--- src/rtl/z_run_logger.sv ---
// Measures runs of consecutive z=1 cycles and queues {sat, len} records in a
// small FIFO drained through a valid/ready handshake; drops are counted.
module z_run_logger #(
  parameter int unsigned CNT_W   = 8,
  parameter int unsigned DEPTH   = 4,
  parameter int unsigned MIN_RUN = 1
) (
  input  logic                     clk,
  input  logic                     reset,
  input  logic                     z,
  output logic                     rec_valid,
  input  logic                     rec_ready,
  output logic [CNT_W-1:0]         rec_len,
  output logic                     rec_sat,
  output logic [$clog2(DEPTH):0]   fifo_count,
  output logic                     in_run,
  output logic                     overflow,
  output logic [7:0]               drop_cnt
);

  localparam int unsigned AW = $clog2(DEPTH);
  localparam int unsigned CW = AW + 1;

  typedef enum logic {IDLE, RUN} state_t;

  state_t           state_q, state_d;
  logic [CNT_W-1:0] len_q, len_d;
  logic             sat_q, sat_d;
  logic [AW-1:0]    wr_ptr_q, wr_ptr_d, rd_ptr_q, rd_ptr_d;
  logic [CW-1:0]    count_q, count_d;
  logic             overflow_q, overflow_d;
  logic [7:0]       drop_q, drop_d;
  logic [CNT_W:0]   mem_q [DEPTH];

  logic push, pop, full, wr_en;
  logic [CNT_W:0] head;

  assign full  = (count_q == CW'(DEPTH));
  assign pop   = (count_q != '0) && rec_ready;
  // End-of-run edge carries the finished run's len/sat straight into the FIFO.
  assign push  = (state_q == RUN) && !z && (32'(len_q) >= MIN_RUN);
  assign wr_en = push && (!full || pop) && !reset;

  always_comb begin
    state_d    = state_q;
    len_d      = len_q;
    sat_d      = sat_q;
    wr_ptr_d   = wr_ptr_q;
    rd_ptr_d   = rd_ptr_q;
    count_d    = count_q;
    overflow_d = overflow_q;
    drop_d     = drop_q;

    case (state_q)
      IDLE: begin
        if (z) begin
          state_d = RUN;
          len_d   = CNT_W'(1);
          sat_d   = 1'b0;
        end
      end
      RUN: begin
        if (z) begin
          if (len_q != '1) len_d = len_q + CNT_W'(1);
          else             sat_d = 1'b1;
        end else begin
          state_d = IDLE;
          len_d   = '0;
          sat_d   = 1'b0;
        end
      end
      default: state_d = IDLE;
    endcase

    if (wr_en) wr_ptr_d = wr_ptr_q + AW'(1);
    if (pop)   rd_ptr_d = rd_ptr_q + AW'(1);

    if (wr_en && !pop)      count_d = count_q + CW'(1);
    else if (!wr_en && pop) count_d = count_q - CW'(1);

    if (push && full && !pop) begin
      overflow_d = 1'b1;
      if (drop_q != 8'hFF) drop_d = drop_q + 8'd1;
    end
  end

  always_ff @(posedge clk) begin
    if (reset) begin
      state_q    <= IDLE;
      len_q      <= '0;
      sat_q      <= 1'b0;
      wr_ptr_q   <= '0;
      rd_ptr_q   <= '0;
      count_q    <= '0;
      overflow_q <= 1'b0;
      drop_q     <= '0;
    end else begin
      state_q    <= state_d;
      len_q      <= len_d;
      sat_q      <= sat_d;
      wr_ptr_q   <= wr_ptr_d;
      rd_ptr_q   <= rd_ptr_d;
      count_q    <= count_d;
      overflow_q <= overflow_d;
      drop_q     <= drop_d;
    end
  end

  always_ff @(posedge clk) begin
    if (wr_en) mem_q[wr_ptr_q] <= {sat_q, len_q};
  end

  assign head       = mem_q[rd_ptr_q];
  assign rec_valid  = (count_q != '0);
  assign rec_len    = rec_valid ? head[CNT_W-1:0] : '0;
  assign rec_sat    = rec_valid ? head[CNT_W] : 1'b0;
  assign fifo_count = count_q;
  assign in_run     = (state_q == RUN);
  assign overflow   = overflow_q;
  assign drop_cnt   = drop_q;

endmodule

--- config.mk ---
export PLATFORM = ihp-sg13g2
export DESIGN_NAME = z_run_logger
export DESIGN_NICKNAME = d
export VERILOG_FILES = /design/src/rtl/z_run_logger.sv
export SDC_FILE = /design/constraint.sdc
export NUM_CORES = 1
export LEC_CHECK = 0
export ABC_AREA = 1
export ABC_CLOCK_PERIOD_IN_PS = 1900
export BUFFER_PORTS_ARGS = -buffer_cell sg13g2_buf_4
export CAP_MARGIN = 40
export CORE_ASPECT_RATIO = 2
export CORE_MARGIN = 20
export CORE_UTILIZATION = 63
export DETAILED_ROUTE_END_ITERATION = 8
export MAX_ROUTING_LAYER = Metal4
export PLACE_DENSITY_LB_ADDON = 0.08
export SLEW_MARGIN = 10
export SYNTH_ARGS = -nofsm -noshare
export SYNTH_HDL_FRONTEND = slang
export SYNTH_SLANG_ARGS = --single-unit
--- constraint.sdc ---
create_clock -name clk -period 1.9 [get_ports clk]
set_input_delay 0.475 -clock clk [delete_from_list [all_inputs] [get_ports clk]]
set_output_delay 0.475 -clock clk [all_outputs]
set_load 0.005 [all_outputs]
Word-level counts from Yosys, hierarchy flattened
Memories as Yosys holds them, arrays and structs flattened. A register that Yosys moved wholly into a read port is not among the register bits.
Cells that the tools add are included.
{"block": "word_totals", "reg_bits": 26, "mem_bits_rw": 36, "input_bits": 4, "memories": 1}
{"block": "op_classes", "addsub": 6, "magnitude_cmp": 1, "n_eq_ne": 6, "n_mux": 17, "n_bitwise": 1, "reduce_logical": 20}
{"name": "mem_q", "depth": 4, "width": 9, "rd": 1, "rd_clocked_by_memory_dff": 1, "wr": 1, "line": "33", "text": "logic [CNT_W:0] mem_q [DEPTH];"}
{"operator": "8-bit 2-to-1 mux", "count": 4}
{"operator": "8-bit by 1-bit adder with 8-bit output, second input constant", "count": 2}
{"operator": "8-bit != test, second input constant", "count": 2}
{"operator": "8-bit one-hot mux with 2 select lines", "count": 1}
{"operator": "1-bit logical AND", "count": 9}
{"operator": "8-bit by 1-bit greater-or-equal comparator with 1-bit output, second input constant", "count": 1}
{"operator": "1-bit 2-to-1 mux", "count": 7}
{"operator": "3-bit 2-to-1 mux", "count": 2}
{"operator": "2-bit AND reduction", "count": 3}
{"operator": "1-bit logical NOT", "count": 5}
{"operator": "2-bit by 1-bit adder with 2-bit output, second input constant", "count": 2}
{"operator": "2-bit 2-to-1 mux", "count": 2}
{"operator": "3-bit by 1-bit adder with 3-bit output, second input constant", "count": 1}
{"operator": "3-bit equality test, second input constant", "count": 1}
{"operator": "3-bit by 2-bit != test with 1-bit output, second input constant", "count": 1}
{"operator": "3-bit != test, second input constant", "count": 1}
{"operator": "3-bit nonzero test", "count": 1}
{"operator": "3-bit by 1-bit subtractor with 3-bit output, second input constant", "count": 1}
{"operator": "2-bit != test, second input constant", "count": 1}
{"operator": "1-bit one-hot mux with 2 select lines", "count": 1}
{"operator": "2-bit nonzero test", "count": 1}
{"operator": "1-bit logical OR", "count": 1}
{"operator": "1-bit inverter", "count": 1}

Logic depth before layout (Yosys ltp)
Gate-level depths: netlist of run 1.
{"block": "depth", "ltp_word": 9, "ltp_mapped": 11, "mapped_depth_nobuf": 11}

Worst setup path before layout of run 1
Ideal clock, no wire load.
{"block": "synth_timing", "path_type": "input to register", "startpoint": "in z", "endpoint": "mem mem_q[3][5] (netlist name)", "setup_time_ns": 0.127, "arrival_ns": 1.140, "required_time_ns": 1.773, "path_slack_ns": 0.632, "path_stages": 8, "path_cell_list": "inv_1 -> nand2_1 -> nor2_2 -> nand2_2 -> nor2_2 -> nand2_2 -> buf_4 -> o21ai_1"}
{"block": "synth_via", "elab_chain_cells": 7}
{"element": "from (decl)", "line": "10", "text": "input logic z,"}
{"element": "1-bit logical NOT", "line": "41", "text": "assign push = (state_q == RUN) && !z && (32'(len_q) >= MIN_RUN);"}
{"element": "1-bit logical AND (2 in series)", "line": "41"}
{"element": "1-bit logical AND (2 in series)", "line": "42", "text": "assign wr_en = push && (!full || pop) && !reset;"}
{"element": "1-bit 2-to-1 mux", "line": "110", "text": "if (wr_en) mem_q[wr_ptr_q] <= {sat_q, len_q};"}
{"element": "1-bit 2-to-1 mux (not written as such)", "line": "110"}
{"element": "to (decl)", "line": "33"}
No other way between the ends.

Worst setup path in the final report of run 1
{"block": "layout_timing", "startpoint": "reg count_q[0], in the netlist fifo_count[0]", "endpoint": "out rec_len[0]"}
{"block": "layout_via", "elab_chain_cells": 2}
{"element": "from (decl)", "line": "30", "text": "logic [CW-1:0] count_q, count_d;"}
{"element": "from (signal assigned)", "line": "103", "text": "count_q <= count_d;"}
{"element": "3-bit nonzero test", "line": "114", "text": "assign rec_valid = (count_q != '0);"}
{"element": "8-bit 2-to-1 mux", "line": "115", "text": "assign rec_len = rec_valid ? head[CNT_W-1:0] : '0;"}
{"element": "to (decl)", "line": "13", "text": "output logic [CNT_W-1:0] rec_len,"}
No other way between the ends.

==> summary.txt, run 1 <==
Clocking
  – Post_cts resized: 0
  – Worst-path clk slew: 0.03 ns
  – Clk sinks: 64
  – # H-tree levels: 4
  – Post CTS Setup Buffer Count: 0
  – CTS tree: done
  – Clk Latency, worst-skew pair: 0.34 ns
  – CTS Buf Count: 17
  – Cts hold-fix bufs: 0
  – Clock Tree Root: buf_4
  – Clock buffer depth: 2

Die
  – Top-Level Pins: 27
  – Floorplan row count: 35
  – Die Span Y: 175 µm
  – Chip width: 108 µm
  – Core region area: 0.00889 mm²
  – Die area: 0.0188 mm²
  – Starting Density: 0.647
  – Tap cell count: 0

STA
  – Period utilization: 0.903
  – Final setup skew: 0.00663 ns
  – Tmin final: 1.72 ns
  – Min setup slack post-route: 0.185 ns
  – Max-slew violation count: 0
  – Max-fanout violation count: 1
  – RSZ-0062 raised after global routing: false
  – Setup_tns: 0 ns
  – Slew at the pin closest to its max-slew limit: 0.256 ns
  – Fmax: 0.583 GHz
  – Final Hold Viols: 0
  – Endpoints failing setup: 0
  – Rel. slew slack: 0.898

Drt
  – DRT Pass-1 Iters: 4
  – Post-DR wirelength/cell: 20.1 µm
  – Total number of vias: 2,648
  – Final WL: 9770 µm
  – DRT Metal2 WL: 6150 µm
  – DR WL Metal4: 349 µm
  – Metal3 WL: 3270 µm
  – Antenna Violating Nets Remaining: 0
  – Via-to-Cell Ratio: 5.44
  – DRC Markers: 0
  – DRT iter0 DRCs: 108

Place
  – Routability-driven placement congestion ratio: 0.604
  – Buffers on Ports: 26
  – DPL Wire Length: 7660 µm
  – Worst slack, placed: 0.324 ns

Synthesis
  – Ys flop type: dfrbpq_1
  – Cell Area, Synth: 0.00575 mm²
  – Synth warn: 1
  – Cell variety after synth: 24
  – Post-synth top area share: 0.545
  – Yosys reg bits: 64
  – Synth Instances: 374
  – Top post-synthesis cells by count: 72 x nand2_1, 64 x dfrbpq_1, 47 x o21ai_1, 38 x inv_1, 32 x a21oi_1
  – Most frequent cell after synthesis: nand2_1
  – Synth area leader: dfrbpq_1
  – Avg Inst Size Synth: 15.4 µm²
  – Area contributors post-synth: dfrbpq_1 55%, nand2_1 9.1%, o21ai_1 7.4%, a21oi_1 5.0%, inv_1 3.6%
  – Seq/Total Area, Yosys: 0.545

Critical path
  – Worst stage delay on the critical path: 0.23 ns
  – R2R setup slack: 0.53 ns
  – CP Data Arrival Time: 1.24 ns
  – Crit-path cells: nor2_2 > inv_1 > nor2_1 > buf_1 > a21oi_1 > buf_4
  – Worst path slowest cell: buf_1
  – CP Buf/Inv Count: 3
  – Worst path top cell family by delay: buffers and inverters
  – Worst endpoint required time: 1.42 ns
  – Crit path kind: reg -> out
  – Crit-path max FO: 8
  – Critical path capture point type: primary output
  – CP Launch Type: register

GRT
  – Largest net degree at the start of global routing: 17
  – First-pass GRT wire length: 15,700 µm
  – GRT Overall Usage: 0.109
  – Vias in the first global route: 2,526
  – Total global routing overflow: 0
  – Initial antenna violation count: 0

Finish
  – Fill count: 416
  – Fraction of layout cells with a size suffix above 1: 0.133
  – Antenna diode count: 0
  – Area Growth Syn to Fin: 21.6%
  – Nets: 493

Pwr
  – Maximum vdd ir drop: 8440 µV
  – Total power: 0.00341 W
  – Leakage: 152 nW
  – Power per Cell Area: 487 mW/mm²

Run status
  – Status: finished with violations
  – Failing checks: max-fanout violations

Hold path
  – Min-delay worst type: reg -> reg

Job
  – Max cap viols: 0
[final cells by class]
type | count | area [µm²] | area share
Multi-Input combinational cell | 258 | 2270 | 0.325
Sequential cell | 64 | 3140 | 0.448
Inverter | 38 | 207 | 0.0296
Timing Repair Buffer | 46 | 523 | 0.0747
Tie cell | 64 | 464 | 0.0664
Clock buffer | 17 | 392 | 0.0560
[worst paths after layout]
kind / depth (start not counted) / to / startpoint
setup / recovery: 6 / rec_len[0] / fifo_count[0]$_SDFFE_PP0P_
hold / removal: 2 / mem_q[1][8]$_DFFE_PP_ / mem_q[1][8]$_DFFE_PP_
setup reg to reg: 11 / mem_q[0][2]$_DFFE_PP_ / fifo_count[0]$_SDFFE_PP0P_
hold reg to reg: 2 / mem_q[1][8]$_DFFE_PP_ / mem_q[1][8]$_DFFE_PP_
[sequential cells by signal, summed over array words and instances (netlist names), named ones only]
register	flops
fifo_count	3
rd_ptr_q	2
len_q	8
in_run	1
wr_ptr_q	2
sat_q	1
mem_q	36
overflow	1
drop_cnt	8
[per-stage QoR]
| stage | instances | hold WS [ns] | cell area (µm²) | utilization |
|---|---|---|---|---|
| finish | 487 | 0.289 | 6990 | 0.787 |
| global route | 487 | 0.298 | 6990 | 0.787 |
| CTS | 487 | 0.291 | 6990 | 0.787 |
| detailed placement | 470 | 0.281 | 6600 | 0.742 |
| global placement | 470 | 0.275 | 6600 | 0.742 |
| floorplan | 437 | 0.266 | 6210 | - |
[power by group]
group / switching, W / internal, W / total (W)
combinational: 0.000285 / 0.000197 / 0.000482
clock: 0.000361 / 0.000633 / 0.000994
sequential: 0.0000314 / 0.00190 / 0.00193
[layer usage]
metal   vias to the layer above  share of wire  GRT usage
Metal2                     1167           0.63      0.234
Metal4                        0          0.036          0
Metal1                     1428              -          -
Metal3                       53           0.33     0.0962
Metal5                        -              0          -
[worst reg2reg max path, stage by stage, from the launching register on]
cell and delay, ns:
dfrbpq_1 0.22, nor2_2 0.09, nand2_1 0.06, nor2_1 0.11, nor2_1 0.07, nand2_2 0.08, inv_1 0.07, nand3_1 0.07
buf_1 0.15, buf_1 0.18, nand2_1 0.09, o21ai_1 0.06
[cell usage in the layout (no fill, tap or decap), drive strengths merged]
cell type	count
nand2b	20
dfrbpq	64
a21oi	38
nor2	32
nor3	7
nand2	80
a22oi	1
nor4	1
nand3b	1
o21ai	47
inv	38
xor2	3
xnor2	3
tiehi	64
buf	63
nor2b	6
nand3	19
[cell families (layout without fill, tap and decap cells)]
kind of cell / count (synthesis) / count (layout) / synth area share
simple gates: 166 / 166 / 0.238
compound gates: 86 / 86 / 0.142
flops: 64 / 64 / 0.545
buf+inv: 51 / 101 / 0.0584
xor+xnor: 6 / 6 / 0.0151
other cells: 1 / 64 / 0.00126
No activity file was read; power rests on OpenSTA's default activity.
==> run 2, diff against run 1 <==
Settings changed: ABC_CLOCK_PERIOD_IN_PS 1900 to 1500, CORE_UTILIZATION 63 to 53.
Clock period 1.9 ns to 1.5 ns, I/O delays scaled along.
==> summary.txt, run 2 (same netlist as run 1, synthesis figures left out) <==
Run status
  – Status: finished with violations (unchanged)
  – Failing checks: max-fanout violations (unchanged)

STA
  – Period utilization: 0.935
  – Endpoints failing setup: 0 (unchanged)
  – Min setup slack post-route: 0.0968 ns (was 0.185 ns)
  – Max-slew violation count: 0 (unchanged)
  – Fmax: 0.713 GHz
  – Final setup skew: 0.00534 ns (was 0.00663 ns)
  – Rel. slew slack: 0.902 (was 0.898)
  – Tmin final: 1.40 ns
  – Final Hold Viols: 0 (unchanged)
  – Slew at the pin closest to its max-slew limit: 0.247 ns (was 0.256 ns)
  – RSZ-0062 raised after global routing: false (unchanged)
  – Setup_tns: 0 ns (unchanged)
  – Max-fanout violation count: 1 (unchanged)

GRT
  – GRT Overall Usage: 0.0969 (was 0.109)
  – Largest net degree at the start of global routing: 17 (unchanged)
  – Total global routing overflow: 0 (unchanged)
  – Vias in the first global route: 2,531 (was 2,526)
  – First-pass GRT wire length: 16,100 µm (was 15,700 µm)
  – Initial antenna violation count: 0 (unchanged)

Critical path
  – CP Data Arrival Time: 1.03 ns (was 1.24 ns)
  – Worst path top cell family by delay: buffers and inverters (unchanged)
  – Reg-to-Reg Start: fifo_count[1]$_SDFFE_PP0P_ (was fifo_count[0]$_SDFFE_PP0P_)
  – Worst path slowest cell: dfrbpq_2 (was buf_1)
  – Crit-path max FO: 8 (unchanged)
  – R2R setup slack: 0.23 ns (was 0.53 ns)
  – Crit-path cells: inv_4 > buf_2 > nand2b_1 > nand3_1 > a21oi_1 > buf_4 (was nor2_2 > inv_1 > nor2_1 > buf_1 > a21oi_1 > buf_4)
  – CP Launch Type: register (unchanged)
  – Worst stage delay on the critical path: 0.20 ns (was 0.23 ns)
  – Critical path capture point type: primary output (unchanged)
  – Worst endpoint required time: 1.12 ns (was 1.42 ns)
  – CP Buf/Inv Count: 3 (unchanged)
  – Crit path kind: reg -> out (unchanged)
  – R2R Path End: mem_q[0][5]$_DFFE_PP_ (was mem_q[0][2]$_DFFE_PP_)
  – Reg2reg path depth: 9 (was 11)

Die
  – Die Span Y: 187 µm (was 175 µm)
  – Chip width: 114 µm (was 108 µm)
  – Die area: 0.0213 mm² (was 0.0188 mm²)
  – Floorplan row count: 38 (was 35)
  – Core region area: 0.0105 mm² (was 0.00889 mm²)
  – Starting Density: 0.545 (was 0.647)
  – Top-Level Pins: 27 (unchanged)
  – Tap cell count: 0 (unchanged)

Finish
  – Fraction of layout cells with a size suffix above 1: 0.160 (was 0.133)
  – Area Growth Syn to Fin: 29.7% (was 21.6%)
  – Util after Layout: 0.707 (was 0.787)
  – Fill count: 496 (was 416)
  – Nets: 499 (was 493)
  – Commonest cells after routing, fill and taps aside: 72 x nand2_1, 64 x tiehi, 63 x dfrbpq_1, 47 x o21ai_1, 36 x inv_1 (was 72 x nand2_1, 64 x dfrbpq_1, 64 x tiehi, 47 x o21ai_1, 38 x inv_1)
  – Sequential Area: 0.00314 mm² (about the same)
  – Most common cell after layout, fill and taps aside: nand2_1 (unchanged)
  – Most flops, register: mem_q (unchanged)
  – Antenna diode count: 0 (unchanged)
  – Max reg flops: 36 (unchanged)
  – Footprint of the multi-input gates: 0.00228 mm² (was 0.00227 mm²)

Pwr
  – Power per Cell Area: 715 mW/mm² (was 487 mW/mm²)
  – Leakage: 242 nW (was 152 nW)
  – Maximum vdd ir drop: 7960 µV (was 8440 µV)

Clocking
  – Clock buffer depth: 2 (unchanged)
  – CTS Buf Count: 17 (unchanged)
  – Clk Latency, worst-skew pair: 0.29 ns (was 0.34 ns)
  – Clock Tree Root: buf_8 (was buf_4)
  – CTS tree: done (unchanged)
  – Clk sinks: 64 (unchanged)
  – Cts hold-fix bufs: 0 (unchanged)
  – Worst-path clk slew: 0.03 ns (about the same)
  – # H-tree levels: 4 (unchanged)

Drt
  – Final WL: 9920 µm (was 9770 µm)
  – DRT Pass-1 Iters: 4 (unchanged)
  – DRC Markers: 0 (unchanged)
  – Antenna Violating Nets Remaining: 0 (unchanged)
  – Total number of vias: 2,588 (was 2,648)
  – Via-to-Cell Ratio: 5.25 (was 5.44)
  – DRT iter0 DRCs: 124 (was 108)
  – Post-DR wirelength/cell: 20.1 µm (about the same)

Place
  – Buffers on Ports: 26 (unchanged)
  – DPL Wire Length: 7700 µm (was 7660 µm)
  – Worst slack, placed: 0.114 ns (was 0.324 ns)
  – Routability-driven placement congestion ratio: 0.607 (was 0.604)

Hold path
  – HP Start: z (was mem_q[1][8]$_DFFE_PP_)
  – Hold endpoint: in_run$_SDFF_PP0_ (was mem_q[1][8]$_DFFE_PP_)
  – Hold depth: 3 (was 2)
  – Min-delay worst type: in -> reg (was reg -> reg)

Job
  – Max cap viols: 0 (unchanged)
run 2: cell count changes in the layout (fill, tap and decap cells not counted):
cell | before | now
nor2_1 | 28 | 27
buf_16 | 0 | 16
inv_4 | 0 | 1
buf_4 | 27 | 29
buf_8 | 16 | 2
buf_1 | 20 | 16
inv_2 | 0 | 1
dfrbpq_2 | 0 | 1
buf_2 | 0 | 6
inv_1 | 38 | 36
nor2_2 | 4 | 5
dfrbpq_1 | 64 | 63
run 2: tightest hold or removal path, cell delays in order:
cell,delay (ns)
buf_4,0.06
inv_1,0.04
nor2_1,0.03
run 2: worst max path at each step:
stage | to | slack (ns) | depth (start not counted)
floorplan | mem_q[3][5]$_DFFE_PP_ | 0.33 | 8
global placement | mem_q[3][5]$_DFFE_PP_ | 0.16 | 9
detailed placement | mem_q[0][5]$_DFFE_PP_ | 0.11 | 9
CTS | rec_len[4] | 0.01 | 5
global route | rec_len[7] | 0.009 | 5
finish | rec_len[5] | 0.1 | 6
run 2: area by class of cell:
| class | instances | share of cell area |
|---|---|---|
| sequential | 64 | 0.421 |
| multi-input combinational | 258 | 0.305 |
| clock buffer | 17 | 0.101 |
| timing repair buffer | 52 | 0.0825 |
| tie | 64 | 0.0623 |
| inverter | 38 | 0.0287 |
run 2: per-layer routing:
layer,part of all wire,track usage,up-vias,wire length (µm)
Metal2,0.64,0.204,1107,6340
Metal3,0.34,0.0888,44,3340
Metal4,0.024,0,0,238
Metal5,0,-,-,0
Metal1,-,-,1437,-
run 2: repair_timing:
item | CTS | global route
setup buffers | 0 | 3
setup endpoints to repair | 10 | 9
pin swaps | 0 | 3
gates resized for setup | 3 | 9
run 2: power breakdown:
group / switching, W / internal [W] / total [W]
clock: 0.000587 / 0.00159 / 0.00218
sequential: 0.0000434 / 0.00241 / 0.00245
combinational: 0.000377 / 0.000322 / 0.000699
total: 0.00101 / 0.00433 / 0.00533
run 2: per-stage QoR:
step / instances / cell area (µm²) / hold slack [ns] / power [W]
floorplan: 437 / 6210 / 0.266 / 0.00281
global placement: 473 / 6640 / 0.274 / 0.00308
detailed placement: 473 / 6640 / 0.280 / 0.00308
CTS: 490 / 7400 / 0.249 / 0.00531
global route: 493 / 7460 / 0.262 / 0.00554
finish: 493 / 7460 / 0.258 / 0.00533
==> run 3, diff against run 2 <==
Settings changed: ABC_AREA 1 to not set.
==> summary.txt, run 3 <==
Die
  – Top-Level Pins: 27 (unchanged)
  – Starting Density: 0.545 (about the same)
  – Core region area: 0.0105 mm² (unchanged)
  – Floorplan row count: 38 (unchanged)
  – Tap cell count: 0 (unchanged)
  – Chip width: 114 µm (about the same)
  – Die Span Y: 187 µm (about the same)
  – Die area: 0.0213 mm² (about the same)

Hold path
  – Hold endpoint: in_run$_SDFF_PP0_ (unchanged)
  – Min-delay worst type: in -> reg (unchanged)
  – HP Start: z (unchanged)
  – Hold depth: 2 (was 3)

STA
  – Period utilization: 0.968 (was 0.935)
  – Final Hold Viols: 0 (unchanged)
  – Max-fanout violation count: 1 (unchanged)
  – RSZ-0062 raised after global routing: false (unchanged)
  – Rel. slew slack: 0.921 (was 0.902)
  – Final setup skew: 0.00728 ns (was 0.00534 ns)
  – Tmin final: 1.45 ns (was 1.40 ns)
  – Max-slew violation count: 0 (unchanged)
  – Setup_tns: 0 ns (unchanged)
  – Slew at the pin closest to its max-slew limit: 0.199 ns (was 0.247 ns)
  – Hold_ws: 0.252 ns (was 0.258 ns)
  – Fmax: 0.689 GHz (was 0.713 GHz)
  – Endpoints failing setup: 0 (unchanged)

Clocking
  – Worst-path clk slew: 0.03 ns (about the same)
  – CTS Buf Count: 17 (unchanged)
  – Clock Tree Root: buf_8 (unchanged)
  – CTS tree: done (unchanged)
  – Clk sinks: 64 (unchanged)
  – Clock buffer depth: 2 (unchanged)
  – Clk Latency, worst-skew pair: 0.29 ns (about the same)
  – # H-tree levels: 4 (unchanged)

Synthesis
  – Ys flop type: dfrbpq_1 (unchanged)
  – Yosys reg bits: 64 (unchanged)
  – Cell variety after synth: 34 (was 24)
  – Avg Inst Size Synth: 21.9 µm² (was 15.4 µm²)
  – Synth Instances: 263 (was 374)
  – Synth area leader: dfrbpq_1 (unchanged)
  – Cell Area, Synth: 0.00575 mm² (about the same)
  – Most frequent cell after synthesis: dfrbpq_1 (was nand2_1)
  – Top post-synthesis cells by count: 64 x dfrbpq_1, 38 x mux2_1, 21 x and2_1, 19 x nor2_1, 12 x a21oi_1 (was 72 x nand2_1, 64 x dfrbpq_1, 47 x o21ai_1, 38 x inv_1, 32 x a21oi_1)
  – Synth warn: 1 (unchanged)
  – Seq/Total Area, Yosys: 0.545 (about the same)
  – Area contributors post-synth: dfrbpq_1 54%, mux2_1 12%, mux4_1 6.0%, and2_1 3.3%, buf_8 2.9% (was dfrbpq_1 55%, nand2_1 9.1%, o21ai_1 7.4%, a21oi_1 5.0%, inv_1 3.6%)
  – Post-synth top area share: 0.545 (about the same)

Finish
  – Nets: 384 (was 499)
  – Antenna diode count: 0 (unchanged)
  – Util after Layout: 0.689 (was 0.707)
  – Fraction of layout cells with a size suffix above 1: 0.148 (was 0.160)
  – Max reg flops: 36 (unchanged)
  – Most flops, register: mem_q (unchanged)
  – Area Growth Syn to Fin: 26.4% (was 29.7%)
  – Commonest cells after routing, fill and taps aside: 64 x dfrbpq_1, 64 x tiehi, 38 x mux2_1, 29 x buf_4, 21 x and2_1 (was 72 x nand2_1, 64 x tiehi, 63 x dfrbpq_1, 47 x o21ai_1, 36 x inv_1)

Drt
  – Via-to-Cell Ratio: 5.45 (was 5.25)
  – Antenna Violating Nets Remaining: 0 (unchanged)
  – Post-DR wirelength/cell: 23.6 µm (was 20.1 µm)
  – Final WL: 8900 µm (was 9920 µm)
  – DRT iter0 DRCs: 83 (was 124)
  – Total number of vias: 2,061 (was 2,588)
  – DRC Markers: 0 (unchanged)
  – DRT Pass-1 Iters: 4 (unchanged)

Critical path
  – Reg-to-Reg Start: len_q[4]$_SDFFE_PP0P_ (was fifo_count[1]$_SDFFE_PP0P_)
  – Critical path capture point type: primary output (unchanged)
  – CP Data Arrival Time: 1.08 ns (was 1.03 ns)
  – CP most frequent cell: buf_4
  – Crit path kind: reg -> out (unchanged)
  – R2R Path End: mem_q[1][5]$_DFFE_PP_ (was mem_q[0][5]$_DFFE_PP_)
  – Reg2reg path depth: 6 (was 9)
  – Worst path slowest cell: mux4_1 (was dfrbpq_2)
  – CP Launch Type: register (unchanged)
  – R2R setup slack: 0.25 ns (was 0.23 ns)
  – Worst endpoint required time: 1.12 ns (about the same)
  – Crit-path max FO: 8 (unchanged)
  – Worst stage delay on the critical path: 0.26 ns (was 0.20 ns)
  – Crit-path cells: buf_4 > mux4_1 > and2_1 > buf_4 (was inv_4 > buf_2 > nand2b_1 > nand3_1 > a21oi_1 > buf_4)

GRT
  – Largest net degree at the start of global routing: 17 (unchanged)
  – Initial antenna violation count: 0 (unchanged)
  – First-pass GRT wire length: 14,200 µm (was 16,100 µm)
  – Vias in the first global route: 2,184 (was 2,531)
  – GRT Overall Usage: 0.0859 (was 0.0969)
  – Total global routing overflow: 0 (unchanged)

Run status
  – Status: finished with violations (unchanged)
  – Failing checks: max-fanout violations (unchanged)

Job
  – Max cap viols: 0 (unchanged)

Pwr
  – Leakage: 257 nW (was 242 nW)
  – Power per Cell Area: 643 mW/mm² (was 715 mW/mm²)
  – Maximum vdd ir drop: 8050 µV (was 7960 µV)

Place
  – Buffers on Ports: 26 (unchanged)
  – Routability-driven placement congestion ratio: 0.615 (was 0.607)
  – DPL Wire Length: 6860 µm (was 7700 µm)
run 3: cell count changes after synthesis, sizes merged, moves of 5 or more:
cell | previous run | this run
nand3 | 19 | 8
nand2b | 20 | 6
nor2 | 32 | 19
buf | 13 | 18
mux4 | 0 | 9
and2 | 0 | 21
a21oi | 38 | 13
nand4 | 0 | 7
nand2 | 80 | 8
inv | 38 | 8
mux2 | 0 | 38
o21ai | 47 | 9
run 3: how the worst max path moves through the flow:
stage	startpoint	depth (start not counted)	endpoint	slack (ns)
after CTS	fifo_count[1]$_SDFFE_PP0P_	4	rec_len[0]	0.03
after floorplan	z	7	mem_q[3][0]$_DFFE_PP_	0.21
after global routing	register	4	rec_len[0]	0.003
after detailed placement	z	7	mem_q[1][5]$_DFFE_PP_	0.08
final	register	4	rec_len[1]	0.05
after global placement	z	7	mem_q[0][1]$_DFFE_PP_	0.11
run 3: report_power, final:
part | internal, W | switching, W
Combinational | 0.0000796 | 0.0000727
Sequential | 0.00233 | 0.0000125
Clock | 0.00159 | 0.000587
Total | 0.00401 | 0.000673
run 3: kinds of logic (layout without fill, tap and decap cells):
logic type,count (synthesis),count (layout),share of synthesized area
AO/OA/AOI/OAI,26,26,0.0445
other,1,64,0.00126
multiplexers,47,47,0.179
XOR/XNOR,8,8,0.0202
AND/OR/NAND/NOR,91,91,0.151
flip-flops,64,64,0.545
buffers and inverters,26,78,0.0583
run 3: critical path, delay by kind of cell, from the launching register on:
family                 cells  cell delay, ns
muxes                      1            0.26
buffers and inverters      2            0.25
DFF                        1            0.20
and+or+nand+nor            1            0.08
run 3: area by class of cell:
| cell class | instances | area [µm²] |
|---|---|---|
| fill | 478 | 3280 |
| sequential | 64 | 3140 |
| multi-input combinational | 172 | 2280 |
| clock buffer | 17 | 749 |
| timing repair buffer | 53 | 602 |
| tie | 64 | 464 |
| inverter | 8 | 43.5 |
run 3: metal layers:
| metal | vias up | global-route usage | routed length (µm) |
|---|---|---|---|
| Metal4 | 0 | 0 | 122 |
| Metal2 | 871 | 0.179 | 5650 |
| Metal1 | 1165 | - | - |
| Metal5 | - | - | 0 |
| Metal3 | 25 | 0.0798 | 3130 |
run 3: through the flow:
step / area, µm² / setup slack [ns] / power, W / instances
final: 7270 / 0.0483 / 0.00468 / 378
after global routing: 7270 / 0.00311 / 0.00480 / 378
after CTS: 7250 / 0.0278 / 0.00470 / 375
after detailed placement: 6500 / 0.0832 / 0.00251 / 358
after global placement: 6500 / 0.112 / 0.00251 / 358
after floorplan: 6210 / 0.208 / 0.00247 / 326
run 3: repair_timing:
| item | in CTS | in global routing |
|---|---|---|
| gates resized for setup | 1 | 0 |
| setup endpoints to repair | 4 | 8 |
| hold buffers | 0 | 0 |
| setup buffers | 0 | 3 |
| pin swaps | 0 | 1 |
